Note: the PDK is modified. The flow below ran on ASAP7 with modified .lib files, in which the cells' delays, pin capacitances and power were randomly rescaled. The results are therefore not those of the original ASAP7. The other PDK files (.lef, .gds, wire RC) are unchanged.

File: config.mk
export PLATFORM = asap7
export DESIGN_NAME = sram_controller
export DESIGN_NICKNAME = d
export VERILOG_FILES = /design/src/rtl/sram_controller_pkg.sv /design/src/rtl/sram_controller_access_timer.sv /design/src/rtl/sram_controller.sv
export SDC_FILE = /design/constraint.sdc
export NUM_CORES = 1
export LEC_CHECK = 0
export BUFFER_PORTS_ARGS = -buffer_cell BUFx2_ASAP7_75t_R
export CAP_MARGIN = 10
export CORE_UTILIZATION = 26
export CORNER = TC
export CTS_BUF_LIST = BUFx4_ASAP7_75t_R BUFx8_ASAP7_75t_R BUFx16f_ASAP7_75t_R
export DETAILED_ROUTE_END_ITERATION = 12
export GPL_TIMING_DRIVEN = 0
export PLACE_DENSITY = 0.57
export REMOVE_ABC_BUFFERS = 1
export SYNTH_ARGS = -nofsm -noshare
export SYNTH_HDL_FRONTEND = slang
export SYNTH_SLANG_ARGS = --single-unit
export TC_NLDM_LIB_FILES = /design/modified/asap7sc7p5t_AO_RVT_TT_nldm_211120.lib /design/modified/asap7sc7p5t_INVBUF_RVT_TT_nldm_220122.lib /design/modified/asap7sc7p5t_OA_RVT_TT_nldm_211120.lib /design/modified/asap7sc7p5t_SIMPLE_RVT_TT_nldm_211120.lib /design/modified/asap7sc7p5t_SEQ_RVT_TT_nldm_220123.lib
File: constraint.sdc
# times in ps, capacitances in fF
create_clock -name clk -period 220 [get_ports clk]
set_clock_uncertainty 15 [all_clocks]
set_input_delay 11 -clock clk [delete_from_list [all_inputs] [get_ports clk]]
set_output_delay 11 -clock clk [all_outputs]
set_load 0.5 [all_outputs]
File: src/rtl/sram_controller_pkg.sv
// Shared types and defaults for the 32-bit-to-16-bit SRAM access controller.
package sram_pkg;

    typedef enum logic [1:0] {
        IDLE = 2'd0,
        LO   = 2'd1,
        HI   = 2'd2,
        DONE = 2'd3
    } state_t;

    localparam int          SRAM_ADDR_W           = 18;
    localparam int          SRAM_DATA_W           = 16;
    localparam int          DEFAULT_ACCESS_CYCLES = 2;
    localparam logic [31:0] DEFAULT_BASE_ADDR     = 32'd1024;

endpackage

File: src/rtl/sram_controller_access_timer.sv
// Phase counter: counts 0..ACCESS_CYCLES-1 within one half-word phase and flags the last cycle.
module access_timer #(
    parameter int ACCESS_CYCLES = 2
) (
    input  logic clk,
    input  logic rst,
    input  logic i_clear,
    input  logic i_en,
    output logic o_phase_last
);

    localparam int             CW   = (ACCESS_CYCLES > 1) ? $clog2(ACCESS_CYCLES) : 1;
    localparam logic [CW-1:0]  LAST = CW'(ACCESS_CYCLES - 1);

    logic [CW-1:0] r_count;

    // Saturates on the last cycle so a stalled phase cannot wrap.
    always_ff @(posedge clk) begin
        if (rst || i_clear) begin
            r_count <= '0;
        end else if (i_en && !o_phase_last) begin
            r_count <= r_count + CW'(1);
        end
    end

    assign o_phase_last = (r_count == LAST);

endmodule

File: src/rtl/sram_controller.sv
// Splits each 32-bit load/store into two fixed-length half-word phases on a 16-bit SRAM,
// holding ready low until the word transfer completes.
module sram_controller
    import sram_pkg::*;
#(
    parameter int          ACCESS_CYCLES = DEFAULT_ACCESS_CYCLES,
    parameter logic [31:0] BASE_ADDR     = DEFAULT_BASE_ADDR
) (
    input  logic                   clk,
    input  logic                   rst,
    input  logic                   rd_en,
    input  logic                   wr_en,
    input  logic [31:0]            address,
    input  logic [31:0]            write_data,
    output logic [31:0]            read_data,
    output logic                   ready,
    output logic [SRAM_ADDR_W-1:0] sram_addr,
    output logic                   sram_we_n,
    output logic [SRAM_DATA_W-1:0] sram_dq_out,
    output logic                   sram_dq_oe,
    input  logic [SRAM_DATA_W-1:0] sram_dq_in
);

    state_t        r_state;
    state_t        w_next;
    logic          r_write;
    logic [16:0]   r_word;
    logic [31:0]   r_wdata;
    logic [31:0]   r_read_data;

    logic          w_req;
    logic          w_accept;
    logic          w_busy;
    logic          w_timer_clear;
    logic          w_phase_last;
    logic [31:0]   w_offset;
    logic          w_unused;

    assign w_req    = rd_en | wr_en;
    assign w_busy   = (r_state == LO) || (r_state == HI);
    assign w_offset = address - BASE_ADDR;
    // Only word bits that reach the 18-bit half-word address are kept.
    assign w_unused = ^{w_offset[31:19], w_offset[1:0]};

    access_timer #(
        .ACCESS_CYCLES(ACCESS_CYCLES)
    ) u_timer (
        .clk         (clk),
        .rst         (rst),
        .i_clear     (w_timer_clear),
        .i_en        (w_busy),
        .o_phase_last(w_phase_last)
    );

    always_comb begin
        w_next        = r_state;
        w_accept      = 1'b0;
        w_timer_clear = 1'b0;
        case (r_state)
            IDLE: begin
                if (w_req) begin
                    w_next        = LO;
                    w_accept      = 1'b1;
                    w_timer_clear = 1'b1;
                end
            end
            LO: begin
                if (w_phase_last) begin
                    w_next        = HI;
                    w_timer_clear = 1'b1;
                end
            end
            HI: begin
                if (w_phase_last) begin
                    w_next = DONE;
                end
            end
            default: w_next = IDLE;
        endcase
    end

    // Write wins when both request lines are high.
    always_ff @(posedge clk) begin
        if (rst) begin
            r_state <= IDLE;
            r_write <= 1'b0;
            r_word  <= '0;
            r_wdata <= '0;
        end else begin
            r_state <= w_next;
            if (w_accept) begin
                r_write <= wr_en;
                r_word  <= w_offset[18:2];
                r_wdata <= write_data;
            end
        end
    end

    // A reset that aborts a read keeps whatever half was already captured.
    always_ff @(posedge clk) begin
        if (rst) begin
            if (!w_busy) begin
                r_read_data <= '0;
            end
        end else if (!r_write && w_phase_last) begin
            if (r_state == LO) begin
                r_read_data[15:0] <= sram_dq_in;
            end else if (r_state == HI) begin
                r_read_data[31:16] <= sram_dq_in;
            end
        end
    end

    assign read_data = r_read_data;

    always_comb begin
        ready       = 1'b0;
        sram_addr   = '0;
        sram_we_n   = 1'b1;
        sram_dq_oe  = 1'b0;
        sram_dq_out = '0;
        case (r_state)
            IDLE: ready = ~w_req;
            DONE: ready = 1'b1;
            default: begin
                sram_addr  = {r_word, (r_state == HI)};
                sram_we_n  = ~r_write;
                sram_dq_oe = r_write;
                if (r_write) begin
                    sram_dq_out = (r_state == HI) ? r_wdata[31:16] : r_wdata[15:0];
                end
            end
        endcase
    end

endmodule

File: asap7_excerpts/config.mk
# Excerpt of asap7/config.mk
# A value set with ?= is a default, which the design's own settings replace.
export DONT_USE_CELLS          = *x1p*_ASAP7* *xp*_ASAP7*
export DONT_USE_CELLS          += SDF* ICG*
export MIN_ROUTING_LAYER       ?= M2
export MIN_CLK_ROUTING_LAYER   ?= M4
export MAX_ROUTING_LAYER       ?= M7
File: asap7_excerpts/tech.lef
# Excerpt of asap7/lef/asap7_tech_1x_201209.lef
LAYER M1
  TYPE ROUTING ;
  DIRECTION VERTICAL ;
  PITCH 0.036 ;
  WIDTH 0.018 ;
END M1
LAYER M2
  TYPE ROUTING ;
  DIRECTION HORIZONTAL ;
  WIDTH 0.018 ;
  PITCH 0.045 0.036 ;
END M2
LAYER M3
  TYPE ROUTING ;
  DIRECTION VERTICAL ;
  PITCH 0.036 ;
  WIDTH 0.018 ;
END M3
LAYER M4
  TYPE ROUTING ;
  DIRECTION HORIZONTAL ;
  PITCH 0.048 ;
  WIDTH 0.024 ;
END M4
LAYER M5
  TYPE ROUTING ;
  DIRECTION VERTICAL ;
  PITCH 0.048 ;
  WIDTH 0.024 ;
END M5
LAYER M6
  TYPE ROUTING ;
  DIRECTION HORIZONTAL ;
  PITCH 0.064 ;
  WIDTH 0.032 ;
END M6
LAYER M7
  TYPE ROUTING ;
  DIRECTION VERTICAL ;
  PITCH 0.064 ;
  WIDTH 0.032 ;
  TYPE ROUTING ;
  DIRECTION VERTICAL ;
END M7
# Excerpt of asap7/lef/asap7sc7p5t_28_R_1x_220121a.lef
SITE asap7sc7p5t
  CLASS CORE ;
  SIZE 0.054 BY 0.270 ;
END asap7sc7p5t
File: asap7_excerpts/setRC.tcl
# Excerpt of asap7/setRC.tcl
# Resistance in kohm and capacitance in fF, per um of wire. Final timing uses extracted values instead.
set_layer_rc -layer M2 -resistance 4.62311E-02 -capacitance 1.84542E-01
set_layer_rc -layer M3 -resistance 3.63251E-02 -capacitance 1.53955E-01
set_layer_rc -layer M4 -resistance 2.03083E-02 -capacitance 1.89434E-01
set_layer_rc -layer M5 -resistance 1.93005E-02 -capacitance 1.71593E-01
set_layer_rc -layer M6 -resistance 1.18619E-02 -capacitance 1.76146E-01
set_layer_rc -layer M7 -resistance 1.25311E-02 -capacitance 1.47030E-01
set_wire_rc -signal -resistance 3.23151E-02 -capacitance 1.73323E-01
set_wire_rc -clock -resistance 5.13971E-02 -capacitance 1.44549E-01
File: asap7_excerpts/modified/cells.lib
/* modified .lib: these are not the original PDK's values */
/* Excerpt of the modified library that the flow read. Cells: for some kinds of gate, the type with
   the most instances after synthesis (run 1). It also covers part of the worst setup path after
   synthesis (run 1). Delay tables are given for some arcs of that path, cut to the rows and columns
   near its slews and loads. Where several tables fit an arc's edges, the slowest sets its delay;
   tables that set no delay on this path are left out. The other tables are samples, cut to their
   first index points. Units and nominal conditions, the same in each file, are given once.
   Everything else is left out. */
/* /design/modified/asap7sc7p5t_AO_RVT_TT_nldm_211120.lib (modified) */
library (asap7sc7p5t_AO_RVT_TT_nldm_211120) {
  delay_model : table_lookup;
  capacitive_load_unit (1,ff);
  leakage_power_unit : "1pW";
  time_unit : "1ps";
  voltage_unit : "1V";
  nom_voltage : 0.7;
  lu_table_template (delay_template_7x7_x1) {
    variable_1 : input_net_transition;
    variable_2 : total_output_net_capacitance;
  }
  cell (AO32x1_ASAP7_75t_R) {
    area : 0.11664;
    leakage_power () {
      value : 126.085;
    }
    pin (Y) {
      direction : output;
      function : "(A1 * A2 * A3) + (B1 * B2)";
      timing () {
        related_pin : "A1";
        timing_sense : positive_unate;
        timing_type : combinational;
        cell_rise (delay_template_7x7_x1) {
          index_1 ("5, 10, 20");
          index_2 ("0.72, 1.44, 2.88");
          values ( \
            "20.7842, 24.2313, 30.2709", \
            "21.9989, 25.4964, 31.5338", \
            "24.8806, 28.3688, 34.4058" \
          );
        }
      }
    }
    pin (A1) {
      direction : input;
      capacitance : 0.773694;
      rise_capacitance : 0.767707;
      fall_capacitance : 0.773694;
    }
    pin (A2) {
      direction : input;
      capacitance : 0.641983;
      rise_capacitance : 0.641983;
      fall_capacitance : 0.6363;
    }
    pin (A3) {
      direction : input;
      capacitance : 0.716604;
      rise_capacitance : 0.716604;
      fall_capacitance : 0.710019;
    }
    pin (B1) {
      direction : input;
      capacitance : 0.682299;
      rise_capacitance : 0.682299;
      fall_capacitance : 0.682277;
    }
    pin (B2) {
      direction : input;
      capacitance : 0.617745;
      rise_capacitance : 0.617745;
      fall_capacitance : 0.60903;
    }
  }
}
/* /design/modified/asap7sc7p5t_INVBUF_RVT_TT_nldm_220122.lib (modified) */
library (asap7sc7p5t_INVBUF_RVT_TT_nldm_211120) {
  lu_table_template (delay_template_7x7_x1) {
    variable_1 : input_net_transition;
    variable_2 : total_output_net_capacitance;
  }
  cell (BUFx2_ASAP7_75t_R) {
    area : 0.0729;
    leakage_power () {
      value : 219.646;
    }
    pin (Y) {
      direction : output;
      function : "A";
      timing () {
        related_pin : "A";
        timing_sense : positive_unate;
        timing_type : combinational;
        cell_fall (delay_template_7x7_x1) {
          index_1 ("10, 20, 40");
          index_2 ("5.76, 11.52");
          values ( \
            "20.5114, 27.4801", \
            "23.0512, 30.0933", \
            "27.8681, 34.8648" \
          );
        }
      }
    }
    pin (A) {
      direction : input;
      capacitance : 0.59305;
      rise_capacitance : 0.59305;
      fall_capacitance : 0.592995;
    }
  }
  cell (BUFx6f_ASAP7_75t_R) {
    area : 0.1458;
    pin (Y) {
      direction : output;
      function : "A";
      timing () {
        related_pin : "A";
        timing_sense : positive_unate;
        timing_type : combinational;
        cell_rise (delay_template_7x7_x1) {
          index_1 ("10, 20");
          index_2 ("5.76, 11.52, 23.04");
          values ( \
            "13.5622, 16.6284, 22.35", \
            "15.9352, 18.9886, 24.7051" \
          );
        }
      }
    }
    pin (A) {
      direction : input;
      capacitance : 1.33519;
      rise_capacitance : 1.33388;
      fall_capacitance : 1.33519;
    }
  }
  cell (INVx1_ASAP7_75t_R) {
    area : 0.04374;
    leakage_power () {
      value : 69.576;
    }
    pin (Y) {
      direction : output;
      function : "!A";
      timing () {
        related_pin : "A";
        timing_sense : negative_unate;
        timing_type : combinational;
        cell_rise (delay_template_7x7_x1) {
          index_1 ("5, 10");
          index_2 ("0.72, 1.44, 2.88");
          values ( \
            "5.24943, 7.47935, 11.8374", \
            "6.61151, 8.82808, 13.1578" \
          );
        }
      }
    }
    pin (A) {
      direction : input;
      capacitance : 0.638526;
      rise_capacitance : 0.638526;
      fall_capacitance : 0.638236;
    }
  }
}
/* /design/modified/asap7sc7p5t_OA_RVT_TT_nldm_211120.lib (modified) */
library (asap7sc7p5t_OA_RVT_TT_nldm_211120) {
  lu_table_template (delay_template_7x7_x1) {
    variable_1 : input_net_transition;
    variable_2 : total_output_net_capacitance;
  }
  power_lut_template (power_template_7x7_x1) {
    variable_1 : input_transition_time;
    variable_2 : total_output_net_capacitance;
  }
  cell (OA211x2_ASAP7_75t_R) {
    area : 0.11664;
    leakage_power () {
      value : 150.524;
    }
    pin (Y) {
      direction : output;
      function : "(A1 * B * C) + (A2 * B * C)";
      timing () {
        related_pin : "B";
        timing_sense : positive_unate;
        timing_type : combinational;
        when : "(A1 * !A2 * C)";
        cell_rise (delay_template_7x7_x1) {
          index_1 ("5, 10, 20, 40");
          index_2 ("1.44, 2.88");
          values ( \
            "23.656, 27.3047", \
            "24.7804, 28.4254", \
            "26.8852, 30.5284", \
            "31.0422, 34.6182" \
          );
        }
      }
      internal_power () {
        related_pin : "C";
        when : "(!A1 * A2 * B)";
        rise_power (power_template_7x7_x1) {
          index_1 ("5, 10");
          index_2 ("1.44, 2.88, 5.76");
          values ( \
            "0.182451, 0.188444, 0.196101", \
            "0.18054, 0.186668, 0.194851" \
          );
        }
      }
    }
    pin (A1) {
      direction : input;
      capacitance : 0.605234;
      rise_capacitance : 0.599073;
      fall_capacitance : 0.605234;
    }
    pin (A2) {
      direction : input;
      capacitance : 0.640966;
      rise_capacitance : 0.640647;
      fall_capacitance : 0.640966;
    }
    pin (B) {
      direction : input;
      capacitance : 0.488327;
      rise_capacitance : 0.488327;
      fall_capacitance : 0.480561;
    }
    pin (C) {
      direction : input;
      capacitance : 0.501523;
      rise_capacitance : 0.501523;
      fall_capacitance : 0.490861;
    }
  }
  cell (OAI21x1_ASAP7_75t_R) {
    area : 0.11664;
    pin (Y) {
      direction : output;
      function : "(!A1 * !A2) + (!B)";
      timing () {
        related_pin : "B";
        timing_sense : negative_unate;
        timing_type : combinational;
        when : "(!A1 * A2)";
        cell_fall (delay_template_7x7_x1) {
          index_1 ("5, 10, 20, 40");
          index_2 ("1.44, 2.88");
          values ( \
            "9.14751, 12.8232", \
            "10.4566, 14.1696", \
            "13.2055, 17.0482", \
            "17.1103, 22.055" \
          );
        }
      }
    }
    pin (A1) {
      direction : input;
      capacitance : 1.37938;
      rise_capacitance : 1.37938;
      fall_capacitance : 1.36034;
    }
    pin (A2) {
      direction : input;
      capacitance : 1.1811;
      rise_capacitance : 1.1811;
      fall_capacitance : 1.181;
    }
    pin (B) {
      direction : input;
      capacitance : 1.55086;
      rise_capacitance : 1.5482;
      fall_capacitance : 1.55086;
    }
  }
}
/* /design/modified/asap7sc7p5t_SIMPLE_RVT_TT_nldm_211120.lib (modified) */
library (asap7sc7p5t_SIMPLE_RVT_TT_nldm_211120) {
  lu_table_template (delay_template_7x7_x1) {
    variable_1 : input_net_transition;
    variable_2 : total_output_net_capacitance;
  }
  power_lut_template (power_template_7x7_x1) {
    variable_1 : input_transition_time;
    variable_2 : total_output_net_capacitance;
  }
  cell (AND2x2_ASAP7_75t_R) {
    area : 0.08748;
    pin (Y) {
      direction : output;
      function : "(A * B)";
      timing () {
        related_pin : "A";
        timing_sense : positive_unate;
        timing_type : combinational;
        cell_rise (delay_template_7x7_x1) {
          index_1 ("5, 10, 20");
          index_2 ("2.88, 5.76");
          values ( \
            "15.3383, 19.4872", \
            "16.1383, 20.3033", \
            "17.6728, 21.8271" \
          );
        }
      }
    }
    pin (A) {
      direction : input;
      capacitance : 0.584824;
      rise_capacitance : 0.584824;
      fall_capacitance : 0.568825;
    }
    pin (B) {
      direction : input;
      capacitance : 0.63685;
      rise_capacitance : 0.63649;
      fall_capacitance : 0.63685;
    }
  }
  cell (AND3x1_ASAP7_75t_R) {
    area : 0.08748;
    leakage_power () {
      value : 131.996;
    }
    pin (Y) {
      direction : output;
      function : "(A * B * C)";
    }
    pin (A) {
      direction : input;
      capacitance : 0.713604;
      rise_capacitance : 0.712813;
      fall_capacitance : 0.713604;
    }
    pin (B) {
      direction : input;
      capacitance : 0.669148;
      rise_capacitance : 0.669148;
      fall_capacitance : 0.654732;
    }
    pin (C) {
      direction : input;
      capacitance : 0.668271;
      rise_capacitance : 0.668271;
      fall_capacitance : 0.652525;
    }
  }
  cell (NAND2x1_ASAP7_75t_R) {
    area : 0.08748;
    leakage_power () {
      value : 93.0602;
    }
    pin (Y) {
      direction : output;
      function : "(!A) + (!B)";
      timing () {
        related_pin : "B";
        timing_sense : negative_unate;
        timing_type : combinational;
        cell_rise (delay_template_7x7_x1) {
          index_1 ("20, 40, 80");
          index_2 ("0.72, 1.44");
          values ( \
            "9.58205, 12.0815", \
            "12.7986, 16.2089", \
            "17.3899, 22.1015" \
          );
        }
      }
      internal_power () {
        related_pin : "B";
        rise_power (power_template_7x7_x1) {
          index_1 ("5, 10, 20");
          index_2 ("0.72, 1.44, 2.88");
          values ( \
            "0.135726, 0.141126, 0.145499", \
            "0.130387, 0.134617, 0.13951", \
            "0.125105, 0.128323, 0.133199" \
          );
        }
      }
    }
    pin (A) {
      direction : input;
      capacitance : 1.37635;
      rise_capacitance : 1.37635;
      fall_capacitance : 1.32602;
    }
    pin (B) {
      direction : input;
      capacitance : 1.37656;
      rise_capacitance : 1.37449;
      fall_capacitance : 1.37656;
    }
  }
  cell (NOR2x1_ASAP7_75t_R) {
    area : 0.08748;
    leakage_power () {
      value : 133.762;
    }
    pin (Y) {
      direction : output;
      function : "(!A * !B)";
      timing () {
        related_pin : "A";
        timing_sense : negative_unate;
        timing_type : combinational;
        cell_rise (delay_template_7x7_x1) {
          index_1 ("5, 10");
          index_2 ("0.72, 1.44, 2.88");
          values ( \
            "7.69181, 10.017, 14.5977", \
            "8.93795, 11.2815, 15.886" \
          );
        }
      }
    }
    pin (A) {
      direction : input;
      capacitance : 1.26171;
      rise_capacitance : 1.21432;
      fall_capacitance : 1.26171;
    }
    pin (B) {
      direction : input;
      capacitance : 1.28165;
      rise_capacitance : 1.28165;
      fall_capacitance : 1.27853;
    }
  }
  cell (OR2x2_ASAP7_75t_R) {
    area : 0.08748;
    leakage_power () {
      value : 186.231;
    }
    pin (Y) {
      direction : output;
      function : "(A) + (B)";
      timing () {
        related_pin : "A";
        timing_sense : positive_unate;
        timing_type : combinational;
        cell_rise (delay_template_7x7_x1) {
          index_1 ("5, 10, 20");
          index_2 ("1.44, 2.88");
          values ( \
            "13.0831, 15.4687", \
            "14.3305, 16.7274", \
            "16.7117, 19.0776" \
          );
        }
      }
    }
    pin (A) {
      direction : input;
      capacitance : 0.567523;
      rise_capacitance : 0.554913;
      fall_capacitance : 0.567523;
    }
    pin (B) {
      direction : input;
      capacitance : 0.583256;
      rise_capacitance : 0.583256;
      fall_capacitance : 0.581906;
    }
  }
  cell (XOR2x2_ASAP7_75t_R) {
    area : 0.16038;
    leakage_power () {
      value : 418.766;
    }
    pin (Y) {
      direction : output;
      function : "(A * !B) + (!A * B)";
      timing () {
        related_pin : "A";
        timing_sense : positive_unate;
        timing_type : combinational;
        when : "!B";
        cell_rise (delay_template_7x7_x1) {
          index_1 ("5, 10, 20");
          index_2 ("1.44, 2.88");
          values ( \
            "19.0378, 22.2665", \
            "20.0348, 23.2613", \
            "21.8833, 25.0948" \
          );
        }
      }
    }
    pin (A) {
      direction : input;
      capacitance : 1.17867;
      rise_capacitance : 1.07411;
      fall_capacitance : 1.17867;
    }
    pin (B) {
      direction : input;
      capacitance : 1.2442;
      rise_capacitance : 1.2442;
      fall_capacitance : 1.23435;
    }
  }
}
/* /design/modified/asap7sc7p5t_SEQ_RVT_TT_nldm_220123.lib (modified) */
library (asap7sc7p5t_SEQ_RVT_TT_nldm_220123) {
  lu_table_template (delay_template_7x7) {
    variable_1 : input_net_transition;
    variable_2 : total_output_net_capacitance;
  }
  power_lut_template (passive_power_template_7x1) {
    variable_1 : input_transition_time;
  }
  cell (DFFHQNx1_ASAP7_75t_R) {
    area : 0.2916;
    leakage_power () {
      value : 298.658;
    }
    pin (QN) {
      direction : output;
      function : "IQN";
      timing () {
        related_pin : "CLK";
        timing_sense : non_unate;
        timing_type : rising_edge;
        cell_rise (delay_template_7x7) {
          index_1 ("5, 10, 20");
          index_2 ("0.72, 1.44");
          values ( \
            "31.4134, 34.6782", \
            "32.5696, 35.8381", \
            "34.7526, 38.0221" \
          );
        }
      }
    }
    pin (CLK) {
      direction : input;
      capacitance : 0.640894;
      rise_capacitance : 0.64053;
      fall_capacitance : 0.640894;
      internal_power () {
        when : "(!D * !QN)";
        fall_power (passive_power_template_7x1) {
          index_1 ("5, 10");
          values ( \
            "0.470546, 0.467732" \
          );
        }
      }
    }
    pin (D) {
      direction : input;
      capacitance : 0.75441;
      rise_capacitance : 0.75441;
      fall_capacitance : 0.750203;
    }
    ff (IQN,IQNN) {
      clocked_on : "CLK";
      next_state : "!D";
    }
  }
}
The following results are with the modified .lib, not the original.
# --- Use of the excerpt's cells after synthesis (run 1) ---
synth_cell_usage:
  columns: ["cell_type", "count", "area_um2"]
  rows:
  - ["DFFHQNx1", 85, 24.786]
  - ["OA211x2", 58, 6.765]
  - ["INVx1", 55, 2.406]
  - ["NAND2x1", 44, 3.849]
  - ["AO32x1", 32, 3.732]
  - ["BUFx2", 21, 1.531]
  - ["NOR2x1", 19, 1.662]
  - ["OR2x2", 17, 1.487]
  - ["AND3x1", 8, 0.700]
  - ["XOR2x2", 4, 0.642]
  - ["OAI21x1", 4, 0.467]
  - ["BUFx6f", 3, 0.437]
  - ["AND2x2", 2, 0.175]
  - ["types not in the excerpt (15)", 43, 4.782]
  - ["total", 395, 53.421]

# --- Cell delays on the worst setup path before layout (run 1) ---
# No wires, ideal clock.
synth_path_start:
  path_kind: "flip-flop to flip-flop"
  launch_clk_at_ps: 0.0
synth_path_arcs:
  columns: ["cell_type", "pins", "edges", "input_transition_ps", "fanout", "load_cap_fF", "cell_delay_ps"]
  rows:
  - ["DFFHQNx1", "CLK to QN", "rise to rise", 0.0, 1, 1.33, 33.0]
  - ["BUFx6f", "A to Y", "rise to rise", 15.9, 9, 11.47, 18.0]
  - ["AND2x2", "A to Y", "rise to rise", 15.2, 5, 5.15, 20.2]
  - ["OAI21x1", "B to Y", "rise to fall", 18.2, 3, 1.88, 13.9]
  - ["BUFx2", "A to Y", "fall to fall", 16.6, 10, 6.89, 23.6]
  - ["BUFx2", "A to Y", "fall to fall", 19.7, 10, 7.15, 24.7]
  - ["NAND2x1", "B to Y", "fall to rise", 20.3, 1, 0.49, 8.8]
  - ["OA211x2", "B to Y", "rise to rise", 10.4, 1, 0.75, 23.1]
synth_path_end:
  t_arrival_ps: 165.3
  required_time_ps: 191.6
  path_slack_ps: 26.2

The following results are with the modified .lib, not the original.
==> metrics, run 1 <==
Placer Congestion=roughly 0.52; switching portion of total power=a little under two fifths; minimum hold slack=3.31 ps; CP Launch Type=register; TritonCTS clock tree=built; share of cells above drive strength 1=about two thirds; family with the most delay on the worst path=flip-flops; Slew @ Worst Pin=140 ps; M2 Track Usage GR=around 14%; CP Data Arrival Time=214 ps; # diodes=0; vias in the first global route=4703; number of vias per cell=6.02; Pleak=115 nW; M4 usage=2.73%; Synth cell types=28; DRT iter0 DRCs=roughly 120; height of the die=approximately 16 microns; cell taking the most area after synthesis=DFFHQNx1; final setup violation count=36; clk buf depth=2; Layout Nets=around 830; Final Hold Fails=0; Die X-Extent=about 16 microns; drt pass-1 iters=4; endpoint class of the critical path=output port; DR DRC count=0; Min Clock Period, post-route=240 ps; die area=roughly 270 sq um; final wirelength=between 1500 and 2000 microns; Post-Synthesis Cells=approximately 400; Slew Limit Fails=0; global route total overflow=0; Final WS setup=-19.6 ps; max-cap violation count=0; Clock Sinks=85; Seq cells post-synth=85; WL M3=approximately 730 microns; cell row count=52; Area contributors post-synth=DFFHQNx1 (46%), OA211x2 (13%), NAND2x1 (7.2%); pin count of the biggest net entering global routing=49; Peak Freq=around 4200 MHz; Post-Syn Area=53.4 sq um; first-pass GRT wire length=roughly 2200 microns; M3 usage=roughly 13%; type of the worst min-delay path=primary input to register; root buffer cell=BUFx4; Mean Syn Cell Area=roughly 0.14 sq um; Peak VDD IR=3540 uV; outcome=finished, violations left; clock latency on the worst-skew pair=approximately 47 ps; wire per inst=between 1.5 and 2 microns; CP Cell Sequence=XNOR2x2 > NOR2x2 > OA211x2 > BUFx3; CTS buffer count=9; cell at the slowest stage of the critical path=DFFHQNx2; switching pwr=between 0.3 and 0.4 mW; failing checks=setup timing; Worst-path clk slew=between 20 and 25 ps; CTS H-tree depth=3; relative slew slack=56.4%; Comb pwr share=29.8%; area grow syn2layout=61.0%; global routing's busiest layer=M2; post-synth top area share=a little under half; # IOs=about 150; P per Cell Area=11900 nW/um^2; TNS Setup=-494 ps; sequential fraction of the synthesis area=between 40% and 50%; Worst Setup Path Type=register to output port; Cell Int Power=0.641 mW; Seq pwr share=a little over two fifths; M2 wire length=between 600 and 700 microns; clock share of power=around 27%; worst path buffer plus inverter count=1; Starting Density=between 20% and 30%; port bufs=137; gr usage total=6.55%; detailed placement HPWL=883 microns; worst-path fanout max=8; Critical Path RT=slightly below 200 ps; Final ANT Viol Nets=0; vias post-DR=between 5000 and 6000; Final period util=109%; RSZ-0062 raised after global routing=yes; core area=about 200 sq um; Max stage delay on crit path=between 40 and 50 ps; routed wl M4=156 microns; Ys Warns=1
[through the flow]
step                      cells  setup WS, ps  utilization (%)  cell area (sq um)  power (mW)
after floorplan             363          -160                -               50.7       0.606
after global placement      604          -216             31.8               63.7       0.662
after detailed placement    609          -103             32.3               64.6       0.665
after CTS                   777         -25.3             39.2               78.5       0.988
after global routing        858         -29.6             43.0               86.0        1.06
final                       858         -19.6             43.0               86.0        1.03
[routing by layer]
metal	vias up	part of all wire, %
M1	2073	-
M6	0	0
M7	-	0
M2	2721	40
M5	0	3.2
M3	312	47
M4	59	10
[cell usage after synthesis]
library cell	instances
NAND2x1	44
AOI21x1	7
AND2x2	2
INVx1	55
OA211x2	58
OR5x1	1
BUFx3	5
AO32x1	32
INVx2	1
INVx4	1
OR2x2	17
AOI211x1	3
XOR2x2	4
AO21x2	2
BUFx2	21
NAND2x2	1
OR4x1	4
OAI21x1	4
OR3x1	3
OA21x2	3
BUFx6f	3
XNOR2x2	3
AO21x1	5
BUFx4f	3
AND3x1	8
NOR2x2	1
DFFHQNx1	85
NOR2x1	19
[layout by cell type (no fill, tap or decap), types with 5 or more instances in the layout]
master    Yosys  final
NAND2x1      44     44
BUFx12f       0      6
OA211x2      58     58
AO21x1        5      5
BUFx6f        3     12
BUFx4         0     10
AND3x1        8      6
INVx2         1      7
OR2x2        17     17
NOR2x1       19     19
AOI21x1       7      7
DFFHQNx1     85     82
AO32x1       32     32
INVx1        55     53
BUFx2        21    305
BUFx3         5     44
[power groups by stage]
stage	combinational, mW	sequential (mW)	clock [mW]
global route	0.322	0.446	0.296
floorplan	0.143	0.463	0
detailed placement	0.199	0.466	0
CTS	0.261	0.444	0.283
finish	0.306	0.444	0.277
global placement	0.197	0.465	0
[cells by family (layout without fill, tap and decap cells)]
logic type | after synthesis | in the layout | synth area share, %
compound gates | 114 | 115 | 24.8
xor+xnor | 7 | 7 | 2.10
buf+inv | 89 | 444 | 9.93
flops | 85 | 85 | 46.4
simple gates | 100 | 103 | 16.8
[cell type report]
cell class | count | area, sq um
fill | 919 | 114
tap | 104 | 3.03
clock inverter | 6 | 0.394
timing repair buffer | 371 | 29.9
clock buffer | 10 | 1.24
multi-input combinational | 225 | 24.1
sequential | 85 | 24.8
inverter | 57 | 2.60
[sequential cells by signal, indices dropped and copies added (netlist names)]
name and cells:
r_wdata 32, u_timer.o_phase_last 1, r_write 1, read_data 32, r_state 2, r_word 17
[worst min-delay path: stages]
cell and delay (ps):
BUFx2 10, BUFx2 13, OR2x2 14, AND3x1 17
AOI211x1 10
[what timing repair did]
action                                  4_1_cts  5_1_grt
pin swaps                                     2        6
endpoints found under the hold margin        84       46
gates resized for setup                      29       27
hold buffers                                131       64
cloned                                        3        6
endpoints found under the setup margin      114       72
setup buffers                                18       20
[final timing paths]
kind,startpoint,end,slack [ps],cells past startpoint
min,address[13],r_word[11],3,5
min reg2reg,read_data[25],read_data[25],33,2
max reg2reg,r_state[1],r_wdata[12],-0.04,10
max,r_state[1],sram_dq_out[13],-20,4
Note: power is estimated with default switching activity, not from simulation.
==> run 2, diff against run 1 <==
- ABC_AREA: not set -> 0
- SETUP_SLACK_MARGIN: not set -> 20.0
The following results are with the modified .lib, not the original.
==> metrics, run 2 (synthesis gave the netlist of run 1 again) <==
outcome=finished, violations left; Peak VDD IR=around 3700 uV; overall power=between 1 and 1.5 mW; area grow syn2layout=68.2%; clk buf depth=2; pin count of the biggest net entering global routing=50; Max stage delay on crit path=approximately 47 ps; relative slew slack=around two thirds; global route total overflow=0; Worst Reg-to-Reg Cells=10; CTS H-tree depth=3; endpoint class of the critical path=output port; first-pass GRT wire length=between 2000 and 2500 microns; Peak Freq=approximately 4200 MHz; design area=between 80 and 90 sq um; Starting Density=a little over a quarter; RSZ-0062 raised after global routing=yes; failing checks=setup timing; gr usage total=under 10%; die area=about 270 sq um; DR DRC count=0; Slew Limit Fails=0; family with the most delay on the worst path=buffers and inverters; wire per inst=1.85 microns; routed wl M4=~160 microns; drt pass-1 iters=4; CP Cell Sequence=XNOR2x2 > BUFx3 > BUFx4 > NOR2x1 > BUFx2; final wirelength=about 1600 microns; root buffer cell=BUFx4; Crit path depth=5; Final Hold Fails=0; commonest cells after routing, fill and taps aside=BUFx2 (298), DFFHQNx1 (82), OA211x2 (58); max-cap violation count=0; # diodes=0; Die X-Extent=roughly 16 microns; CP Data Arrival Time=around 210 ps; type of the worst min-delay path=primary input to register; clock latency on the worst-skew pair=~47 ps; Placer Congestion=0.524; detailed placement HPWL=883 microns; port bufs=roughly 140; vias post-DR=5280; Worst-path clk slew=approximately 23 ps; Final WS setup=-19.3 ps; worst path buffer plus inverter count=3; number of vias per cell=around 6.1; share of cells above drive strength 1=67.8%; TNS Setup=-533 ps; height of the die=between 15 and 20 microns; Clock Sinks=between 80 and 90; cell at the slowest stage of the critical path=DFFHQNx2; TritonCTS clock tree=built; Worst Setup Path Type=register to output port; CTS buffer count=9; Layout Nets=between 800 and 900; final setup violation count=51; dpl cell area=around 65 sq um; M2 wire length=between 600 and 700 microns; core area=200 sq um; Critical Path RT=between 150 and 200 ps; Min Clock Period, post-route=239 ps; DRT iter0 DRCs=between 100 and 150; P per Cell Area=between 10000 and 15000 nW/um^2; commonest non-fill, non-tap cell in the layout=BUFx2; Final period util=109%; cell row count=52; Pleak=roughly 120 nW; Final ANT Viol Nets=0; vias in the first global route=around 4700; Slew @ Worst Pin=113 ps; worst hold path depth=5; worst-path fanout max=8; WL M3=782 microns; CP Launch Type=register; # IOs=approximately 150
## run 2: worst reg2reg max path: stages, from the launching register on
cell	delay (ps)
DFFHQNx2	47
BUFx3	16
BUFx6f	11
AND2x4	15
OAI21x1	15
BUFx6f	18
BUFx12f	17
BUFx6f	14
BUFx6f	11
OR2x2	15
OA211x2	30
## run 2: final timing paths
kind	from	endpoint	slack, ps
hold reg to reg	r_word[11]	r_word[11]	33
setup reg to reg	r_state[1]	r_wdata[28]	-5
setup / recovery	r_state[1]	sram_addr[12]	-19
hold / removal	address[13]	r_word[11]	3
## run 2: cell type report
| cell class | instances | area, sq um |
|---|---|---|
| flip-flops and latches | 85 | 24.8 |
| inverters | 57 | 2.67 |
| well taps | 104 | 3.03 |
| clock buffers | 10 | 1.24 |
| repair buffers | 382 | 32.5 |
| multi-input cells | 226 | 25.2 |
| clock inverters | 6 | 0.394 |
| fillers | 949 | 110 |
## run 2: report_power, final
part / leakage (nW) / switching, mW / internal, mW
clock: 3.08 / 0.195 / 0.0816
combinational: 94.9 / 0.176 / 0.168
sequential: 25.0 / 0.0353 / 0.414
total: 123 / 0.406 / 0.664
## run 2: what timing repair did
action	CTS	global route
setup buffers	20	31
pin swaps	2	13
cloned	4	7
hold endpoints to repair	84	37
resized for setup	39	68
hold buffers	131	52
setup endpoints to repair	120	93
## run 2: metal layers
layer	vias up	part of all wire [%]	global-route usage, %
M1	2099	-	-
M2	2815	39	14.6
M3	307	48	12.9
M4	59	9.9	2.88
M5	0	2.9	2.08
M6	0	0	0
M7	-	0	0
## run 2: per-stage QoR
stage | utilization (%) | instances | hold slack [ps] | setup slack (ps)
floorplan | - | 363 | -6.01 | -160
global route | 44.9 | 870 | 0.0630 | -29.6
finish | 44.9 | 870 | 2.93 | -19.3
detailed placement | 32.3 | 609 | 23.7 | -103
global placement | 31.8 | 604 | 23.4 | -216
CTS | 39.6 | 780 | -17.4 | -25.3
==> run 3, diff against run 2 <==
- PLACE_DENSITY: 0.57 -> 0.61
The following results are with the modified .lib, not the original.
==> metrics, run 3 (synthesis gave the netlist of run 1 again) <==
Layout Nets=roughly 840; DR DRC count=0; clock latency on the worst-skew pair=47 ps; internal reg-to-reg setup slack=-34 ps; # diodes=0; port bufs=between 100 and 150; gr usage total=under 10%; switching portion of total power=38.2%; Final period util=115%; share of cells above drive strength 1=between 60 and 70%; max-cap violation count=0; root buffer cell=BUFx4; vias post-DR=roughly 5200; Worst Setup Path Type=register to register; Slew @ Worst Pin=between 150 and 200 ps; pin count of the biggest net entering global routing=50; CTS buffer count=9; area grow syn2layout=69.6%; family with the most delay on the worst path=buffers and inverters; endpoint class of the critical path=register; register area=24.8 sq um; CP Launch Type=register; worst setup path startpoint=r_state[1]; switching pwr=around 0.4 mW; Worst-path clk slew=22 ps; clock share of power=about 26%; Place WS=-109 ps; DRT iter0 DRCs=a little under 90; Comb pwr share=around 32%; global route total overflow=0; fillers=860; core area=200 sq um; Pleak=roughly 130 nW; Reg-to-Reg Start=r_state[1]; multi-input logic area=~25 sq um; worst-path fanout max=8; P per Cell Area=around 12000 nW/um^2; Worst Reg-to-Reg Cells=12; wire per inst=about 1.9 microns; Final ANT Viol Nets=0; drt pass-1 iters=4; Min Clock Period, post-route=approximately 250 ps; Peak Freq=just under 4000 MHz; Seq pwr share=42.0%; die area=between 200 and 300 sq um; height of the die=about 16 microns; outcome=finished, violations left; vias in the first global route=between 4000 and 5000; RSZ-0062 raised after global routing=yes; CP Cell Sequence=BUFx6f > BUFx6f > BUFx6f > AND2x4 > OAI21x1 > BUFx10 > BUFx12f > BUFx12f > BUFx12f > BUFx12f > OR2x2 > OA211x2; clk buf depth=2; detailed placement HPWL=roughly 900 microns; number of vias per cell=6.06; first-pass GRT wire length=approximately 2400 microns; Starting Density=roughly a quarter; cell at the slowest stage of the critical path=DFFHQNx2; commonest cells after routing, fill and taps aside=BUFx2 (298), DFFHQNx1 (82), OA211x2 (58); Hold Path Sink=r_word[14]; worst path buffer plus inverter count=8; Critical Path RT=around 250 ps; Reg-to-Reg End=r_wdata[23]; CTS H-tree depth=3; final wirelength=1670 microns; cell row count=52; Clock Sinks=between 80 and 90; post-route insts no fill=865; most frequent cell on the critical path=BUFx12f; final setup violation count=104; Slew Limit Fails=0; Util after Layout=45.3%; Die X-Extent=16.3 microns; origin of the worst min-delay path=address[16]; worst hold path depth=5; Peak VDD IR=~3800 uV; # IOs=around 150; dpl cell area=about 65 sq um; Max stage delay on crit path=47 ps; failing checks=setup timing; Cell Int Power=0.663 mW; CP Data Arrival Time=between 200 and 300 ps; Final Hold Fails=0; Final WS setup=-34.0 ps; TNS Setup=-1749 ps; TritonCTS clock tree=built; relative slew slack=a little over half; commonest non-fill, non-tap cell in the layout=BUFx2; Placer Congestion=just over 0.5; type of the worst min-delay path=primary input to register; design area=90.6 sq um; Placed Cells=~610
[run 3: cell count changes in the layout (fill, tap and decap cells not counted), moves of 2 or more]
cell,delta
BUFx3,-10
NOR2x2,-2
INVx3,-2
NAND2x2,+5
INVx5,+2
BUFx6f,+2
NAND2x1,-5
BUFx4f,-2
BUFx12f,+4
[run 3: tightest hold or removal path, delay by kind of cell]
kind                   cells  cell delay [ps]
and+or+nand+nor            2               32
buffers and inverters      2               22
AOI/OAI and AO/OA          1               10
[run 3: worst max path at each step]
stage | endpoint | slack [ps] | depth (start not counted)
after floorplan | r_word[12] | -160 | 4
after CTS | sram_addr[8] | -31 | 5
after global routing | r_wdata[23] | -40 | 12
final | r_wdata[23] | -34 | 12
after detailed placement | read_data[22] | -109 | 5
after global placement | r_wdata[26] | -219 | 4
[run 3: stage by stage]
stage                     total power [mW]  hold WS [ps]
after floorplan                      0.606         -6.01
after global placement               0.662          23.4
after detailed placement             0.666          23.6
after CTS                             1.04         -17.8
after global routing                  1.11         0.314
final                                 1.07          3.30
[run 3: metal layers]
metal,track usage (%),vias up,wire length [microns]
M3,14.5,345,822
M6,0,0,0
M5,2.20,0,59
M1,-,2091,-
M4,2.99,65,187
M7,0,-,0
M2,15.1,2743,600
[run 3: repair_timing]
action	4_1_cts	5_1_grt
setup buffers	38	12
pin swaps	17	16
hold endpoints to repair	83	37
endpoints found under the setup margin	120	119
cloned	9	1
resized for setup	83	41
hold buffers	136	45
[run 3: power groups by stage]
stage | Clock (mW) | Combinational [mW] | Sequential [mW]
2_1_floorplan | 0 | 0.143 | 0.463
3_3_place_gp | 0 | 0.197 | 0.465
3_5_place_dp | 0 | 0.200 | 0.466
4_1_cts | 0.283 | 0.306 | 0.447
5_1_grt | 0.297 | 0.360 | 0.452
6_report | 0.278 | 0.345 | 0.450
[run 3: final cells by class]
| type | count | share of cell area (%) |
|---|---|---|
| clock inverters | 5 | 0.402 |
| multi-input cells | 226 | 28.0 |
| repair buffers | 378 | 36.5 |
| well taps | 104 | 3.35 |
| clock buffers | 10 | 1.37 |
| flip-flops and latches | 85 | 27.4 |
| inverters | 57 | 2.98 |
